--- config.mk ---
export PLATFORM = ihp-sg13g2
export DESIGN_NAME = layer_link_buffer_flat
export DESIGN_NICKNAME = d
export VERILOG_FILES = /design/src/rtl/layer_link_buffer_pkg.sv /design/src/rtl/layer_link_buffer_if.sv /design/src/rtl/layer_link_buffer_link_bank.sv /design/src/rtl/layer_link_buffer.sv /design/src/flat_wrapper.sv
export SDC_FILE = /design/constraint.sdc
export NUM_CORES = 1
export LEC_CHECK = 0
export BUFFER_PORTS_ARGS = -buffer_cell sg13g2_buf_2
export CORE_MARGIN = 22
export CORE_UTILIZATION = 25
export CTS_CLUSTER_DIAMETER = 150
export DETAILED_ROUTE_END_ITERATION = 10
export GPL_TIMING_DRIVEN = 0
export PLACE_DENSITY = 0.43
export SLEW_MARGIN = 40
export SYNTH_ARGS = -nofsm -noshare
export SYNTH_HDL_FRONTEND = slang
export SYNTH_SLANG_ARGS = --single-unit
--- constraint.sdc ---
create_clock -name clk -period 1.8 [get_ports clk]
set_clock_uncertainty 0.15 [all_clocks]
set_input_delay 0.18 -clock clk [delete_from_list [all_inputs] [get_ports clk]]
set_output_delay 0.18 -clock clk [all_outputs]
set_load 0.005 [all_outputs]
--- src/rtl/layer_link_buffer_pkg.sv ---
// Shared word/vector geometry for the layer pipeline and the ping-pong bank selector type.
package layer_link_buffer_pkg;

  localparam int unsigned LLB_T    = 12;
  localparam int unsigned LLB_K    = 8;
  localparam int unsigned LLB_LOGK = 3;

  typedef enum logic {
    BANK0 = 1'b0,
    BANK1 = 1'b1
  } bank_e;

  function automatic bank_e other_bank(input bank_e b);
    return (b == BANK0) ? BANK1 : BANK0;
  endfunction

endpackage

--- src/rtl/layer_link_buffer_if.sv ---
// Valid/ready stream link between two layers; slave is the buffer view, master the environment view.
interface layer_link_buffer_if #(
  parameter int unsigned T = layer_link_buffer_pkg::LLB_T
);

  logic                s_valid;
  logic                s_ready;
  logic signed [T-1:0] data_in;
  logic                m_valid;
  logic                m_ready;
  logic signed [T-1:0] data_out;
  logic                m_last;

  modport slave (
    input  s_valid, data_in, m_ready,
    output s_ready, m_valid, data_out, m_last
  );

  modport master (
    output s_valid, data_in, m_ready,
    input  s_ready, m_valid, data_out, m_last
  );

endinterface

--- src/rtl/layer_link_buffer_link_bank.sv ---
// K x T word store: single synchronous write port, combinational read port.
module link_bank
  import layer_link_buffer_pkg::*;
#(
  parameter int unsigned T    = LLB_T,
  parameter int unsigned K    = LLB_K,
  parameter int unsigned LOGK = LLB_LOGK
) (
  input  logic                clk_i,
  input  logic                we_i,
  input  logic [LOGK-1:0]     waddr_i,
  input  logic signed [T-1:0] wdata_i,
  input  logic [LOGK-1:0]     raddr_i,
  output logic signed [T-1:0] rdata_o
);

  logic signed [T-1:0] mem_q [K];

  always_ff @(posedge clk_i) begin
    if (we_i) begin
      mem_q[waddr_i] <= wdata_i;
    end
  end

  assign rdata_o = mem_q[raddr_i];

endmodule

--- src/rtl/layer_link_buffer.sv ---
// Ping-pong vector buffer between layers: one bank fills while the other drains, word order preserved.
module layer_link_buffer
  import layer_link_buffer_pkg::*;
#(
  parameter int unsigned T    = LLB_T,
  parameter int unsigned K    = LLB_K,
  parameter int unsigned LOGK = LLB_LOGK
) (
  input  logic               clk,
  input  logic               reset,
  layer_link_buffer_if.slave lnk
);

  localparam logic [LOGK-1:0] LAST_IDX = LOGK'(K - 1);

  logic [1:0]          full_q, full_d;
  bank_e               wb_q, wb_d;
  bank_e               rb_q, rb_d;
  logic [LOGK-1:0]     wi_q, wi_d;
  logic [LOGK-1:0]     ri_q, ri_d;

  logic                s_ready, m_valid;
  logic                in_fire, out_fire;
  logic signed [T-1:0] rdata0, rdata1, rword;

  assign s_ready  = ~full_q[wb_q];
  assign m_valid  = full_q[rb_q];
  assign in_fire  = lnk.s_valid & s_ready & ~reset;
  assign out_fire = m_valid & lnk.m_ready & ~reset;
  assign rword    = (rb_q == BANK1) ? rdata1 : rdata0;

  assign lnk.s_ready  = s_ready;
  assign lnk.m_valid  = m_valid;
  assign lnk.data_out = m_valid ? rword : '0;
  assign lnk.m_last   = m_valid & (ri_q == LAST_IDX);

  link_bank #(.T(T), .K(K), .LOGK(LOGK)) u_bank0 (
    .clk_i   (clk),
    .we_i    (in_fire & (wb_q == BANK0)),
    .waddr_i (wi_q),
    .wdata_i (lnk.data_in),
    .raddr_i (ri_q),
    .rdata_o (rdata0)
  );

  link_bank #(.T(T), .K(K), .LOGK(LOGK)) u_bank1 (
    .clk_i   (clk),
    .we_i    (in_fire & (wb_q == BANK1)),
    .waddr_i (wi_q),
    .wdata_i (lnk.data_in),
    .raddr_i (ri_q),
    .rdata_o (rdata1)
  );

  // A fill and a drain in one cycle always touch different banks, so both flag edits apply.
  always_comb begin
    full_d = full_q;
    wb_d   = wb_q;
    rb_d   = rb_q;
    wi_d   = wi_q;
    ri_d   = ri_q;
    if (in_fire) begin
      if (wi_q == LAST_IDX) begin
        full_d[wb_q] = 1'b1;
        wb_d         = other_bank(wb_q);
        wi_d         = '0;
      end else begin
        wi_d = wi_q + LOGK'(1);
      end
    end
    if (out_fire) begin
      if (ri_q == LAST_IDX) begin
        full_d[rb_q] = 1'b0;
        rb_d         = other_bank(rb_q);
        ri_d         = '0;
      end else begin
        ri_d = ri_q + LOGK'(1);
      end
    end
  end

  always_ff @(posedge clk) begin
    if (reset) begin
      full_q <= '0;
      wb_q   <= BANK0;
      rb_q   <= BANK0;
      wi_q   <= '0;
      ri_q   <= '0;
    end else begin
      full_q <= full_d;
      wb_q   <= wb_d;
      rb_q   <= rb_d;
      wi_q   <= wi_d;
      ri_q   <= ri_d;
    end
  end

endmodule

--- src/flat_wrapper.sv ---
// flat-port wrapper written by rule: the top's interface ports become plain ports
module layer_link_buffer_flat import layer_link_buffer_pkg::*;
#(
  parameter int unsigned T    = LLB_T,
  parameter int unsigned K    = LLB_K,
  parameter int unsigned LOGK = LLB_LOGK
)
  (clk, reset, lnk_s_valid, lnk_data_in, lnk_m_ready, lnk_s_ready, lnk_m_valid, lnk_data_out, lnk_m_last);
  layer_link_buffer_if #(.T(T)) lnk_i ();
  input  logic clk;
  input  logic reset;
  input wire logic [$bits(lnk_i.s_valid)-1:0] lnk_s_valid;
  input wire logic [$bits(lnk_i.data_in)-1:0] lnk_data_in;
  input wire logic [$bits(lnk_i.m_ready)-1:0] lnk_m_ready;
  output wire logic [$bits(lnk_i.s_ready)-1:0] lnk_s_ready;
  output wire logic [$bits(lnk_i.m_valid)-1:0] lnk_m_valid;
  output wire logic [$bits(lnk_i.data_out)-1:0] lnk_data_out;
  output wire logic [$bits(lnk_i.m_last)-1:0] lnk_m_last;
  assign lnk_i.s_valid = lnk_s_valid;
  assign lnk_i.data_in = lnk_data_in;
  assign lnk_i.m_ready = lnk_m_ready;
  assign lnk_s_ready = lnk_i.s_ready;
  assign lnk_m_valid = lnk_i.m_valid;
  assign lnk_data_out = lnk_i.data_out;
  assign lnk_m_last = lnk_i.m_last;
  layer_link_buffer #(.T(T), .K(K), .LOGK(LOGK)) u_core (.clk(clk), .reset(reset), .lnk(lnk_i));
endmodule
--- ihp-sg13g2_excerpts/config.mk ---
# Excerpt of ihp-sg13g2/config.mk
# A value set with ?= is a default, which the design's own settings replace.
export DONT_USE_CELLS += \
sg13g2_lgcp_1 \
sg13g2_sighold \
sg13g2_slgcp_1 \
sg13g2_dfrbp_2
export CORE_MARGIN ?= 17.5
export PLACE_DENSITY ?= 0.65
export MIN_ROUTING_LAYER    ?= Metal2
export MAX_ROUTING_LAYER    ?= Metal5
--- ihp-sg13g2_excerpts/tech.lef ---
# Excerpt of ihp-sg13g2/lef/sg13g2_tech.lef
LAYER Metal2
  TYPE ROUTING ;
  DIRECTION VERTICAL ;
  PITCH 0.48 ;
  WIDTH 0.20 ;
END Metal2
LAYER Metal3
  TYPE ROUTING ;
  DIRECTION HORIZONTAL ;
  PITCH 0.42 ;
  WIDTH 0.20 ;
END Metal3
LAYER Metal4
  TYPE ROUTING ;
  DIRECTION VERTICAL ;
  PITCH 0.48 ;
  WIDTH 0.20 ;
END Metal4
LAYER Metal5
  TYPE ROUTING ;
  DIRECTION HORIZONTAL ;
  PITCH 0.42 ;
  WIDTH 0.20 ;
END Metal5
# Excerpt of ihp-sg13g2/lef/sg13g2_stdcell.lef
SITE CoreSite
  CLASS CORE ;
  SIZE 0.48 BY 3.78 ;
END CoreSite
--- ihp-sg13g2_excerpts/setRC.tcl ---
# Excerpt of ihp-sg13g2/setRC.tcl
# kohm/um and pF/um, for estimates until the routed wires are extracted.
set_layer_rc -layer Metal2 -resistance 2.53519E-03 -capacitance 1.69121E-04
set_layer_rc -layer Metal3 -resistance 1.54329E-03 -capacitance 1.82832E-04
set_layer_rc -layer Metal4 -resistance 6.31424E-04 -capacitance 1.66454E-04
set_layer_rc -layer Metal5 -resistance 6.84051E-04 -capacitance 8.57431E-05
set_wire_rc -signal -resistance 2.07259E-03 -capacitance 1.73072E-04
set_wire_rc -clock -resistance 2.48603E-03 -capacitance 1.44812E-04
--- ihp-sg13g2_excerpts/cells.lib ---
/* Parts of the Liberty data used for synthesis and timing (excerpt, values as in the source).
   Cells: for some kinds of gate, the type with the most total area after synthesis of run 1. Some
   cells of the worst setup path after layout of run 1 are included. Some of that path's arcs have
   their delay table, in full. Where several tables fit an arc's edges, the slowest sets its delay;
   tables that set no delay on this path are left out. Further tables are examples, with their first
   few index points only. Everything else is left out. */
/* ihp-sg13g2/lib/sg13g2_stdcell_typ_1p20V_25C.lib */
library (sg13g2_stdcell_typ_1p20V_25C) {
  delay_model : table_lookup;
  capacitive_load_unit (1,pf);
  leakage_power_unit : "1pW";
  time_unit : "1ns";
  voltage_unit : "1V";
  nom_temperature : 25;
  nom_voltage : 1.2;
  operating_conditions (sg13g2_stdcell_typ_1p20V_25C) {
    process : 1;
    temperature : 25;
    voltage : 1.2;
  }
  power_lut_template (POWER_7x7ds1) {
    variable_1 : input_transition_time;
    variable_2 : total_output_net_capacitance;
  }
  lu_table_template (TIMING_DELAY_7x7ds1) {
    variable_1 : input_net_transition;
    variable_2 : total_output_net_capacitance;
  }
  power_lut_template (passive_POWER_7x1ds1) {
    variable_1 : input_transition_time;
  }
  cell (sg13g2_a22oi_1) {
    area : 10.8486;
    cell_leakage_power : 138.865;
    pin (Y) {
      direction : "output";
      function : "!((A1*A2)+(B1*B2))";
      timing () {
        related_pin : "A1";
        timing_sense : negative_unate;
        timing_type : combinational;
        when : "(A2 * B1)";
        cell_fall (TIMING_DELAY_7x7ds1) {
          index_1 ("0.0186, 0.0966, 0.174, 0.3294, 0.6408, 1.263, 2.5074");
          index_2 ("0.001, 0.0234, 0.039, 0.0648, 0.108, 0.18, 0.3");
          values ( \
            "0.0444888, 0.13967, 0.203851, 0.309468, 0.486088, 0.779738, 1.26916", \
            "0.0760862, 0.181709, 0.246306, 0.351995, 0.528418, 0.822452, 1.31172", \
            "0.0964667, 0.219119, 0.286968, 0.394017, 0.570446, 0.864198, 1.35382", \
            "0.125164, 0.278817, 0.357611, 0.473245, 0.653671, 0.947439, 1.43627", \
            "0.165257, 0.368365, 0.467166, 0.605635, 0.80794, 1.11461, 1.60538", \
            "0.218782, 0.495993, 0.626001, 0.805434, 1.05386, 1.40935, 1.93562", \
            "0.289321, 0.667657, 0.847273, 1.08691, 1.41549, 1.86299, 2.49097" \
          );
        }
      }
    }
    pin (A1) {
      direction : "input";
      capacitance : 0.00310361;
    }
    pin (A2) {
      direction : "input";
      capacitance : 0.00309569;
    }
    pin (B1) {
      direction : "input";
      capacitance : 0.00303787;
    }
    pin (B2) {
      direction : "input";
      capacitance : 0.00301539;
    }
  }
  cell (sg13g2_buf_1) {
    area : 7.2576;
    cell_leakage_power : 110.317;
    pin (X) {
      direction : "output";
      function : "A";
    }
    pin (A) {
      direction : "input";
      capacitance : 0.00226339;
    }
  }
  cell (sg13g2_buf_2) {
    area : 9.072;
    pin (X) {
      direction : "output";
      function : "A";
      timing () {
        related_pin : "A";
        timing_sense : positive_unate;
        timing_type : combinational;
        cell_rise (TIMING_DELAY_7x7ds1) {
          index_1 ("0.0186, 0.0966, 0.174, 0.3294, 0.6408, 1.263, 2.5074");
          index_2 ("0.001, 0.0468, 0.078, 0.1296, 0.216, 0.36, 0.6");
          values ( \
            "0.0560683, 0.126202, 0.169967, 0.241918, 0.362315, 0.562233, 0.895548", \
            "0.0935084, 0.164723, 0.20844, 0.280341, 0.400506, 0.601202, 0.934418", \
            "0.117733, 0.190429, 0.234213, 0.306203, 0.42641, 0.626761, 0.960431", \
            "0.152792, 0.229717, 0.272788, 0.344359, 0.46425, 0.664215, 0.997503", \
            "0.200937, 0.287749, 0.330368, 0.401223, 0.520785, 0.719891, 1.05289", \
            "0.26609, 0.368462, 0.411913, 0.48229, 0.601108, 0.800279, 1.13212", \
            "0.354724, 0.48041, 0.528316, 0.600564, 0.719995, 0.917843, 1.24889" \
          );
        }
      }
    }
    pin (A) {
      direction : "input";
      capacitance : 0.00261926;
    }
  }
  cell (sg13g2_dfrbpq_1) {
    area : 48.9888;
    cell_leakage_power : 510.516;
    pin (Q) {
      direction : "output";
      function : "IQ";
    }
    pin (CLK) {
      direction : "input";
      capacitance : 0.00276968;
      internal_power () {
        rise_power (passive_POWER_7x1ds1) {
          index_1 ("0.0186, 0.0966");
          values ( \
            "0.0110468, 0.0106605" \
          );
        }
      }
    }
    pin (D) {
      direction : "input";
      capacitance : 0.00141962;
    }
    pin (RESET_B) {
      direction : "input";
      capacitance : 0.00508666;
    }
    ff (IQ,IQN) {
      clear : "RESET_B'";
      clocked_on : "CLK";
      next_state : "D";
    }
  }
  cell (sg13g2_mux2_1) {
    area : 18.144;
    cell_leakage_power : 246.339;
    pin (X) {
      direction : "output";
      function : "(!S*A0)+(S*A1)";
      internal_power () {
        related_pin : "S";
        rise_power (POWER_7x7ds1) {
          index_1 ("0.0186, 0.0966");
          index_2 ("0.001, 0.0234, 0.039");
          values ( \
            "0.00907677, 0.00945737, 0.00948487", \
            "0.00898543, 0.00934673, 0.00940513" \
          );
        }
      }
    }
    pin (A0) {
      direction : "input";
      capacitance : 0.00278055;
    }
    pin (A1) {
      direction : "input";
      capacitance : 0.00288461;
    }
    pin (S) {
      direction : "input";
      capacitance : 0.00505031;
    }
  }
  cell (sg13g2_nand4_1) {
    area : 10.8864;
    cell_leakage_power : 91.5718;
    pin (Y) {
      direction : "output";
      function : "!(A*B*C*D)";
    }
    pin (A) {
      direction : "input";
      capacitance : 0.00287103;
    }
    pin (B) {
      direction : "input";
      capacitance : 0.00301034;
    }
    pin (C) {
      direction : "input";
      capacitance : 0.00302907;
    }
    pin (D) {
      direction : "input";
      capacitance : 0.00299934;
    }
  }
}
# Yosys cells after proc, flatten, opt, wreduce, memory -nomap -nowiden
# Memories as Yosys holds them, arrays and structs flattened. A register that Yosys moved wholly into a read port is not among the register bits.
# Index checks and enable logic that the tools add are counted.
[classes] n_eq_ne=2 addsub=2 n_bitwise=13 order_cmp=4 reduce_logical=4 mux=26
[op_table] cell="two-way mux 12 bit" n=2
[op_table] cell="two-way mux 3 bit" n=6
[op_table] cell="two-way mux 1 bit" n=12
[op_table] cell="two-way mux 2 bit" n=4
[op_table] cell="AND 1 bit" n=7
[op_table] cell="adder 3 x 1 -> 3 bit, second input constant" n=2
[op_table] cell="equality test 3 bit, second input constant" n=2
[op_table] cell="< comparator 1 x 2 -> 1 bit, second input constant" n=2
[op_table] cell="AND reduction 2 bit" n=2
[op_table] cell="inverter 1 bit" n=3
[op_table] cell="AND 2 bit" n=1
[op_table] cell="demux 1 bit (select 1 bit)" n=2
[op_table] cell="greater-or-equal comparator 1 bit, second input constant" n=2
[op_table] cell="logical AND 1 bit" n=2
[op_table] cell="inverter 2 bit" n=1
[op_table] cell="OR 2 bit" n=1
[totals] ramBits=192 n_memories=2 register_bits=10 input_bits=16 elab_cells=58
[mem_list] name="u_core.u_bank0.mem_q" words=8 width=12 read_ports=1 rd_ports_with_merged_regs=1 write_ports=1 line="layer_link_buffer_link_bank.sv:17" text="logic signed [T-1:0] mem_q [K];"
[mem_list] name="u_core.u_bank1.mem_q" words=8 width=12 read_ports=1 rd_ports_with_merged_regs=1 write_ports=1 line="layer_link_buffer_link_bank.sv:17"

# Logic depth before layout (Yosys ltp)
# Gate-level depths: netlist of run 1.
[depth] depth_word=10 depth_mapped=7

# Cells and area by module
# A second synthesis of run 1 with hierarchy kept.
[hier_totals] hier_cells=617 hier_area_um2=17300.3
[modules_own_cells] mod="link_bank" cells_per_inst=258 area_per_inst_um2=7990.6 instances=2
[modules_own_cells] mod="layer_link_buffer" cells_per_inst=101 area_per_inst_um2=1319.1 instances=1

# Least setup slack after synthesis of run 1
# No wires, ideal clock.
[synth_path] path_type="register -> output" startpoint="reg with a tool-made name" endpoint="out lnk_data_out[4]" stages_incl_launch_ff=6 path_slack_ns=0.526 t_arrival_ns=0.944 path_buffers=2 cell_sequence="dfrbpq_1 buf_2 buf_2 mux4_1 a22oi_1 nand2_1"
[synth_lines] item="end: declaration" line="flat_wrapper.sv:17" text="output wire logic [$bits(lnk_i.data_out)-1:0] lnk_data_out;"

# Worst setup path after layout of run 1
[layout_path] startpoint="reg u_core.rb_q" endpoint="out lnk_data_out[7]"
[layout_via] elab_chain_cells=3
[layout_rtl] item="start: declaration" line="layer_link_buffer.sv:18" text="bank_e rb_q, rb_d;"
[layout_rtl] item="start signal: assignment" line="layer_link_buffer.sv:92" text="rb_q <= rb_d;"
[layout_rtl] item="two-way mux 1 bit (not written as such) (2 in a row)" line="layer_link_buffer.sv:27" text="assign m_valid = full_q[rb_q];"
[layout_rtl] item="two-way mux 12 bit (*)" line="layer_link_buffer.sv:34" text="assign lnk.data_out = m_valid ? rword : '0;"
# Mark *: on every way between the ends. The rest lies on a longest branch, timed or not. The select of a mux whose other input is x is not followed.

# Cells and area after synthesis of run 1, for the excerpt's cell types
[synth_cell_usage] cell="dfrbpq_1" n=205 total_area_um2=10042.7
[synth_cell_usage] cell="mux2_1" n=194 total_area_um2=3519.9
[synth_cell_usage] cell="buf_1" n=35 total_area_um2=254.0
[synth_cell_usage] cell="a22oi_1" n=21 total_area_um2=227.8
[synth_cell_usage] cell="buf_2" n=16 total_area_um2=145.2
[synth_cell_usage] cell="nand4_1" n=12 total_area_um2=130.6
[synth_cell_usage] cell="other types (26)" n=162 total_area_um2=3042.7
[synth_cell_usage] cell="all cells" n=645 total_area_um2=17363.0

# Slew, load and delay along the final worst setup path of run 1
# With extracted wires. A load is pins plus wire; the timer also models wire resistance, so a delay can differ from the table's value at that load.
[layout_launch] path_type="register -> output" launch_clk_at_ns=0.3123
[layout_path_arcs] cell="dfrbpq_2" pins="CLK->Q" edges="rise->rise" wire_delay_in_ns=0.0000 input_transition_ns=0.0274 fanout=3 load_cap_pF=0.0181 arc_delay_ns=0.1984 t_out_ns=0.5107
[layout_path_arcs] cell="buf_8" pins="A->X" edges="rise->rise" wire_delay_in_ns=0.0002 input_transition_ns=0.0493 fanout=3 load_cap_pF=0.0225 arc_delay_ns=0.0792 t_out_ns=0.5901
[layout_path_arcs] cell="buf_8" pins="A->X" edges="rise->rise" wire_delay_in_ns=0.0001 input_transition_ns=0.0256 fanout=8 load_cap_pF=0.0518 arc_delay_ns=0.0788 t_out_ns=0.6691
[layout_path_arcs] cell="nand2_2" pins="B->Y" edges="rise->fall" wire_delay_in_ns=0.0005 input_transition_ns=0.0378 fanout=4 load_cap_pF=0.0307 arc_delay_ns=0.1055 t_out_ns=0.7751
[layout_path_arcs] cell="nor2_2" pins="B->Y" edges="fall->rise" wire_delay_in_ns=0.0011 input_transition_ns=0.1047 fanout=1 load_cap_pF=0.0072 arc_delay_ns=0.0756 t_out_ns=0.8518
[layout_path_arcs] cell="buf_4" pins="A->X" edges="rise->rise" wire_delay_in_ns=0.0001 input_transition_ns=0.0604 fanout=2 load_cap_pF=0.0245 arc_delay_ns=0.1123 t_out_ns=0.9642
[layout_path_arcs] cell="buf_8" pins="A->X" edges="rise->rise" wire_delay_in_ns=0.0007 input_transition_ns=0.0414 fanout=8 load_cap_pF=0.0993 arc_delay_ns=0.1037 t_out_ns=1.0686
[layout_path_arcs] cell="a22oi_1" pins="A1->Y" edges="rise->fall" wire_delay_in_ns=0.0014 input_transition_ns=0.0617 fanout=1 load_cap_pF=0.0075 arc_delay_ns=0.0911 t_out_ns=1.1611
[layout_path_arcs] cell="o21ai_1" pins="B1->Y" edges="fall->rise" wire_delay_in_ns=0.0001 input_transition_ns=0.0725 fanout=1 load_cap_pF=0.0101 arc_delay_ns=0.0795 t_out_ns=1.2407
[layout_path_arcs] cell="buf_2" pins="A->X" edges="rise->rise" wire_delay_in_ns=0.0002 input_transition_ns=0.1319 fanout=1 load_cap_pF=0.0078 arc_delay_ns=0.1152 t_out_ns=1.3561
[layout_path_end] t_arrival_ns=1.3562 required_time_ns=1.4700 path_slack_ns=0.1138

==> flow_summary.yaml, run 1 <==
global_routing:
  metal2_usage_pct: 12.6
  overflow: 0
  use_metal3_pct: 10.1
  grt_usage_pct: 5.63
  grt_max_degree: 9
  grt_pass1_vias: 6307
  grt_use_metal4_pct: 0
  grt_pass1_wl_um: 56200
  grt_antenna_before_repair: 0
  gr-max-usage-layer: "Metal2"
finish:
  drive_gt1_share_pct: 16.1
  fillers: 4344
  stdcell_count: 967
  syn_to_final_growth_pct: 25.4
  fin_nets: 982
  diodes: 0
critical_path:
  max_stage_delay_ns: 0.20
  crit_type: "register to output port"
  crit_top_cell: "buf_8"
  start_kind: "register"
  r2r_slack_ns: 0.12
  rr_worst_depth: 8
  required_ns: 1.47
  critPathMaxFanout: 8
  arrival_ns: 1.36
  timing.rr.end: "u_core.u_bank1.mem_q[4][6]"
  path_cells: "buf_8 > buf_8 > nand2_2 > nor2_2 > buf_4 > buf_8 > a22oi_1 > o21ai_1 > buf_2"
  cp-end-kind: "output port"
  crit-reg2reg-launch: "u_core.wi_q[0]"
  cp_slowest_cell: "dfrbpq_2"
drt:
  ant_nets: 0
  wl_um: 40000
  num_vias: 5633
  route.detailed.drc: 0
  first_pass_iters: 4
  drt_iter0_drc: 157
  vias_per_cell: 5.83
  wl_per_cell_um: 41.4
sta:
  tightest_slew_ns: 0.230
  drv_fanout: 0
  finalSetupTns_ns: 0
  maxSlewViolCount: 0
  timing.final.hold_violations: 0
  rsz0062_at_grt: "yes"
  period_share_pct: 93.7
  hold_slack_ns: 0.0170
  finalCriticalPeriod_ns: 1.69
  fmax_mhz: 593
  slew_headroom_pct: 90.8
  setup_violations: 0
floorplan:
  tapCellCount: 0
  start_util_pct: 25.3
  rows: 69
  die_y_um: 308
  die_w_um: 308
  design.die.area_um2: 94600
  num_io_pins: 31
  core_um2: 68600
power:
  power.total_mw: 11.2
  swShare_pct: 15.5
  sequentialPowerShare_pct: 60.2
  p_comb_share_pct: 5.1
  leakage_nw: 3080
  p_int_mw: 9.47
  p_clk_share_pct: 34.8
  pwr_density_cell_nw_per_um2: 515
  p_sw_mw: 1.74
  ir_drop_mv: 4.23
synth:
  ys_warn_count: 1
  synth_compound_area_share_pct: 1.89
  yosys_register_bits: 205
  synth_top_area_share_pct: 57.8
  synth_xor_area_share_pct: 0.502
  synth_seq_area_share_pct: 57.8
  yosysTopAreaCell: "dfrbpq_1"
  yosys.cell_types.count: 32
  synthTopCellsByArea: "dfrbpq_1 (58%), mux2_1 (20%), mux4_1 (10%)"
  synth_area_per_cell_um2: 26.9
  synthCells: 645
  synthMuxAreaShare_pct: 30.4
  yosys.area_share.simple_pct: 4.43
  syn_area_um2: 17400
  synth_comb_area_leader: "multiplexers"
placed_design:
  dp.cells: 915
  port_buffers: 18
  dpl.hpwl_um: 29300
  routabilityCongestion: 0.463
clock_network:
  cts_num_sinks: 205
  cts_root_buf: "buf_8"
  clk-insertion-delay-late_ns: 0.31
  clockBufferDepth: 3
  cts_made_buffers: 31
  clkTransAtPathRegs_ns: 0.03
  cts_tree: "built"
  ctsHtreeMaxLevel: 2
status:
  status: "complete, no violations"
hold_path:
  hold_depth: 2
  hp-start: "lnk_data_in[0]"
  whs_endpoint: "u_core.u_bank0.mem_q[4][0]"
  hold_path_class: "input pin to register"
run:
  drv_cap: 0
## through the flow
step / area [um2] / util, % / setup slack, ns
final: 21800 / 31.7 / 0.114
after global routing: 21800 / 31.7 / -0.0638
after CTS: 21600 / 31.4 / 0.00177
after detailed placement: 19400 / 28.2 / -0.670
after global placement: 19000 / 27.7 / -0.0672
after floorplan: 18800 / - / 0.526
## critical path, delay by kind of cell, from the launching register on
kind            cells  cell delay (ns)
buf+inv             5             0.49
flops               1             0.20
simple gates        2             0.19
compound gates      2             0.17
## cell usage in the layout, fill, tap and decap left out, types with 9 or more instances in the layout
cell type and instances:
nor2_1 14, mux2_1 194, a22oi_1 21, mux4_1 46, tiehi 205, nand4_1 12
dfrbpq_1 201, buf_1 52, buf_8 31, nand2_1 10, buf_4 21, buf_2 40
buf_16 40, nand2b_1 9
## registers in the layout, indices dropped and copies added (netlist names), named ones only
name,flops
u_core.rb_q,1
u_core.ri_q,3
u_core.u_bank1.mem_q,96
u_core.wi_q,3
u_core.wb_q,1
u_core.u_bank0.mem_q,96
u_core.full_q,2
## synthesized netlist by cell type
library cell  count
buf_2            16
xor2_1            3
and4_1            2
nor3_2            5
nand2b_1         10
buf_4            14
inv_1             8
nand2_1          15
nor2b_1           1
nor2_2            1
nand2_2           2
mux4_1           46
nor2_1           16
buf_8             7
nand3_1           3
buf_1            35
nor4_1            1
nand4_1          12
a21oi_1           6
or2_1             2
nor3_1            2
dfrbpq_1        205
and2_1            4
xnor2_1           3
mux2_1          194
nor2b_2           2
nand3b_1          1
o21ai_1           5
buf_16            1
nor4_2            1
a22oi_1          21
tiehi             1
## layer usage
layer,wire (um),vias to the layer above,share of wire [%]
Metal5,0,-,0
Metal4,514,0,1.3
Metal3,19700,30,49
Metal2,19800,2593,50
Metal1,-,3010,-
## area by class of cell
cell class,instances,area (um2),area share (%)
clock buffers,34,1410,6.48
repair buffers,87,1250,5.74
plain buffers,70,1040,4.79
multi-input cells,358,6490,29.8
tie cells,205,1490,6.83
flip-flops and latches,205,10100,46.2
inverters,8,45.4,0.208
## worst max path at each step
stage | from | end | slack (ns) | depth (start not counted)
2_1_floorplan | register | lnk_data_out[4] | 0.53 | 5
3_3_place_gp | u_core.rb_q | lnk_data_out[7] | -0.07 | 7
3_5_place_dp | register | lnk_data_out[11] | -0.67 | 9
4_1_cts | u_core.rb_q | lnk_data_out[7] | 0.002 | 9
5_1_grt | u_core.rb_q | lnk_data_out[7] | -0.06 | 9
6_report | u_core.rb_q | lnk_data_out[7] | 0.11 | 9
## power by group through the flow
stage               Clock, mW  Sequential, mW  Combinational [mW]
global route             4.10            6.77               0.620
finish                   3.90            6.74               0.566
CTS                      3.94            6.74               0.564
detailed placement          0            6.80               0.549
floorplan                   0            6.76               0.456
global placement            0            6.80               0.529
## cells by family (layout without fill, tap and decap cells)
family / Yosys count / count (layout)
flops: 205 / 205
mux: 240 / 240
simple gates: 80 / 80
xor+xnor: 6 / 6
compound gates: 32 / 32
buf+inv: 81 / 199
other cells: 1 / 205
## repair_timing
item,4_1_cts,5_1_grt
pin swaps,6,6
hold buffers,6,1
setup buffers,8,6
setup endpoints to repair,120,77
gates resized for setup,109,18
endpoints found under the hold margin,22,1
Note: power is estimated with default switching activity, not from simulation.
==> run 2, diff against run 1 <==
- clock period: 1.8 -> 2.2 ns (I/O delays scaled with it)
==> flow_summary.yaml, run 2 (same netlist as run 1, synthesis figures left out) <==
clock_network:
  cts_made_buffers: 31
  ctsHtreeMaxLevel: 2
  clockBufferDepth: 3
  clkTransAtPathRegs_ns: 0.03
  cts_tree: "built"
  cts_num_sinks: 205
  clk-insertion-delay-late_ns: 0.31
  cts_root_buf: "buf_8"
critical_path:
  arrival_ns: 1.68
  r2r_slack_ns: 0.18
  required_ns: 1.83
  critPathTopFamily: "buffers and inverters"
  endpoint: "lnk_data_out[1]"
  cp-end-kind: "output port"
  critical_path_buf_inv_count: 6
  timing.rr.end: "u_core.u_bank0.mem_q[3][5]"
  max_stage_delay_ns: 0.17
  start_kind: "register"
  worst-path-stages: 9
  rr_worst_depth: 7
  crit-reg2reg-launch: "u_core.wi_q[0]"
  path_cells: "buf_1 > buf_4 > buf_8 > buf_2 > buf_4 > mux4_1 > a22oi_1 > nand2_1 > buf_2"
  cp_slowest_cell: "dfrbpq_1"
  critPathMaxFanout: 8
  crit_type: "register to output port"
run:
  drv_cap: 0
global_routing:
  grt_pass1_wl_um: 55800
  grt_pass1_vias: 6251
  grt_usage_pct: 5.60
  overflow: 0
  grt_antenna_before_repair: 0
  grt_max_degree: 9
sta:
  period_share_pct: 93.3
  setup_violations: 0
  tightest_slew_ns: 0.500
  hold_slack_ns: 0.0400
  finalCriticalPeriod_ns: 2.05
  drv_fanout: 0
  fmax_mhz: 487
  slew_headroom_pct: 80.0
  timing.final.hold_violations: 0
  rsz0062_at_grt: "no"
  maxSlewViolCount: 0
  worst_slack_ns: 0.148
placed_design:
  port_buffers: 18
  pre_cts_slack_ns: -0.310
  dp.cells: 915
  routabilityCongestion: 0.463
  dpl.hpwl_um: 29300
floorplan:
  die_y_um: 308
  rows: 69
  start_util_pct: 25.3
  tapCellCount: 0
  die_w_um: 308
  design.die.area_um2: 94600
  core_um2: 68600
  num_io_pins: 31
finish:
  final_cell_mix: "dfrbpq_1 (205), tiehi (205), mux2_1 (194)"
  fillers: 4395
  syn_to_final_growth_pct: 21.0
  stdcell_count: 952
  fin_nets: 967
  reg.largest.list: "u_core.u_bank0.mem_q: 96 flops, u_core.u_bank1.mem_q: 96 flops"
  diodes: 0
  drive_gt1_share_pct: 12.7
drt:
  wl_metal4_um: 258
  ant_nets: 0
  drt_iter0_drc: 176
  first_pass_iters: 4
  wl_metal2_um: 20100
  wl_um: 39900
  vias_per_cell: 5.88
  wl_per_cell_um: 41.9
  wl_metal3_um: 19600
  route.detailed.drc: 0
  num_vias: 5600
status:
  status: "complete, no violations"
hold_path:
  hold_path_class: "input pin to register"
power:
  power.total_mw: 9.16
  leakage_nw: 3100
  pwr_density_cell_nw_per_um2: 436
  ir_drop_mv: 3.46
## run 2: changes by cell type in the layout (fill, tap and decap cells not counted), sizes merged
cell         before  now
dlygate4sd3       7    1
buf             184  175
## run 2: through the flow
step | utilization (%) | cell area [um2] | setup TNS (ns)
6_report | 30.6 | 21000 | 0
2_1_floorplan | - | 18800 | 0
3_3_place_gp | 27.7 | 19000 | 0
3_5_place_dp | 28.2 | 19400 | -2.50
4_1_cts | 30.5 | 20900 | 0
5_1_grt | 30.6 | 21000 | 0
## run 2: area by class of cell
cell class / instances / area [um2] / share of cell area, %
inverters: 8 / 43.5 / 0.207
flip-flops and latches: 205 / 10000 / 47.8
plain buffers: 73 / 838 / 3.99
clock buffers: 34 / 1410 / 6.72
multi-input cells: 358 / 6460 / 30.8
repair buffers: 69 / 726 / 3.45
tie cells: 205 / 1490 / 7.08
## run 2: how the worst min path moves through the flow
stage | start | end | cells after the start
after global routing | lnk_data_in[7] | u_core.u_bank1.mem_q[6][7] | 2
after detailed placement | u_core.u_bank1.mem_q[0][3] | u_core.u_bank1.mem_q[0][3] | 1
after global placement | u_core.u_bank1.mem_q[2][5] | u_core.u_bank1.mem_q[2][5] | 1
after CTS | lnk_s_valid | u_core.wi_q[0] | 5
final | lnk_s_valid | u_core.wi_q[0] | 5
after floorplan | reset | u_core.rb_q | 1
## run 2: report_power, final
| part | internal, mW | switching (mW) |
|---|---|---|
| clock | 2.04 | 1.15 |
| combinational | 0.277 | 0.178 |
| sequential | 5.43 | 0.0917 |
| total | 7.74 | 1.42 |
## run 2: layer usage
layer	share of wire, %	vias to the layer above	GRT usage, %
Metal5	0	-	0
Metal2	50	2600	12.6
Metal3	49	19	10.1
Metal4	0.65	0	0
Metal1	-	2981	-
## run 2: what timing repair did
item                       CTS  global route
hold endpoints to repair     2             0
setup endpoints to repair   12            18
setup buffers                0             2
resized for setup           34            12
hold buffers                 1             0
pin swaps                    1             1
## run 2: worst register-to-register path: stages (launching register included)
cell      delay (ns)
dfrbpq_1        0.21
buf_16          0.09
buf_1           0.17
nand3_1         0.18
nor4_2          0.33
buf_8           0.18
buf_1           0.34
mux2_1          0.25
==> run 3, diff against run 2 <==
- MAX_ROUTING_LAYER: not set -> Metal4
- PLACE_DENSITY: 0.43 -> not set
- PLACE_DENSITY_LB_ADDON: not set -> 0.3
==> flow_summary.yaml, run 3 (same netlist as run 1, synthesis figures left out) <==
finish:
  stdcell_count: 949
  fin_nets: 964
  final_common_cell: "tiehi"
  reg.largest.list: "u_core.u_bank0.mem_q: 96 flops, u_core.u_bank1.mem_q: 96 flops"
  final_cell_mix: "tiehi (205), dfrbpq_1 (204), mux2_1 (194)"
  syn_to_final_growth_pct: 20.8
  drive_gt1_share_pct: 12.6
  diodes: 0
critical_path:
  required_ns: 2.23
  cp-end-kind: "register"
  arrival_ns: 2.07
  r2r_slack_ns: 0.16
  crit_type: "register to register"
  start_kind: "register"
  critPathMaxFanout: 8
floorplan:
  rows: 69
  start_util_pct: 25.3
  die_y_um: 308
  num_io_pins: 31
  core_um2: 68600
  die_w_um: 308
  tapCellCount: 0
  design.die.area_um2: 94600
sta:
  tightest_slew_ns: 0.486
  fmax_mhz: 490
  finalCriticalPeriod_ns: 2.04
  maxSlewViolCount: 0
  worst_slack_ns: 0.161
  slew_headroom_pct: 80.6
  timing.final.hold_violations: 0
  rsz0062_at_grt: "no"
  setup_violations: 0
  period_share_pct: 92.7
  drv_fanout: 0
placed_design:
  pre_cts_slack_ns: -0.260
  dp.cells: 915
  dpl.hpwl_um: 28100
  routabilityCongestion: 0.570
  port_buffers: 18
drt:
  ant_nets: 0
  vias_per_cell: 5.90
  wl_um: 37700
  route.detailed.drc: 0
  wl_per_cell_um: 39.8
  drt_iter0_drc: 209
  num_vias: 5602
  first_pass_iters: 4
clock_network:
  post-cts-setup-buffer-count: 0
  cts_made_buffers: 31
  cts_tree: "built"
  ctsHtreeMaxLevel: 2
  cts_root_buf: "buf_8"
  clkTransAtPathRegs_ns: 0.03
  clk-insertion-delay-late_ns: 0.30
  cts_num_sinks: 205
  clockBufferDepth: 3
global_routing:
  grt_usage_pct: 7.29
  grt_pass1_wl_um: 53700
  grt_pass1_vias: 6289
  overflow: 0
  grt_antenna_before_repair: 0
  grt_max_degree: 9
power:
  leakage_nw: 3110
  pwr_density_cell_nw_per_um2: 435
  power.total_mw: 9.12
  ir_drop_mv: 5.34
status:
  status: "complete, no violations"
run:
  drv_cap: 0
hold_path:
  hold_path_class: "input pin to register"
[run 3: changes by cell type in the layout (fill, tap and decap cells not counted), sizes merged]
cell  change
buf       -3
[run 3: power by group]
| part | total [mW] | switching, mW | internal (mW) |
|---|---|---|---|
| registers | 5.52 | 0.0939 | 5.43 |
| clock network | 3.15 | 1.11 | 2.04 |
| logic | 0.447 | 0.170 | 0.277 |
[run 3: what timing repair did]
item | in CTS | in global routing
pin swaps | 0 | 0
gates resized for setup | 31 | 14
setup endpoints to repair | 11 | 11
hold buffers | 1 | 0
endpoints found under the hold margin | 1 | 0
[run 3: routing by layer]
layer	track usage, %	wire length, um
Metal4	0.0637	426
Metal3	9.48	18700
Metal5	-	0
Metal2	11.7	18600
[run 3: worst max-delay path, cell delays in order (launching register included)]
cell	delay, ns
dfrbpq_1	0.21
buf_16	0.09
buf_1	0.17
inv_1	0.16
nor2_1	0.14
nand4_1	0.15
buf_1	0.16
buf_4	0.14
buf_1	0.34
mux2_1	0.21
[run 3: area by class of cell]
cell class / count / area [um2]
fill: 4377 / 47600
sequential: 205 / 10000
multi-input combinational: 358 / 6460
tie: 205 / 1490
clock buffer: 34 / 1410
buffer: 72 / 829
timing repair buffer: 67 / 706
inverter: 8 / 43.5
[run 3: path summary, 6_finish.rpt]
path	startpoint	to	cells after the start
max reg2reg	u_core.wi_q[0]	u_core.u_bank1.mem_q[5][10]	9
max	u_core.wi_q[0]	u_core.u_bank1.mem_q[5][10]	9
min	lnk_m_ready	u_core.ri_q[1]	4
min reg2reg	u_core.u_bank1.mem_q[1][5]	u_core.u_bank1.mem_q[1][5]	1
[run 3: metrics by stage]
| step | util, % | TNS [ns] | hold WS (ns) | area (um2) |
|---|---|---|---|---|
| 2_1_floorplan | - | 0 | 0.129 | 18800 |
| 3_3_place_gp | 27.7 | 0 | 0.158 | 19000 |
| 3_5_place_dp | 28.2 | -1.71 | 0.159 | 19400 |
| 4_1_cts | 30.5 | 0 | 0.0298 | 20900 |
| 5_1_grt | 30.6 | 0 | 0.0333 | 21000 |
| 6_report | 30.6 | 0 | 0.0443 | 21000 |
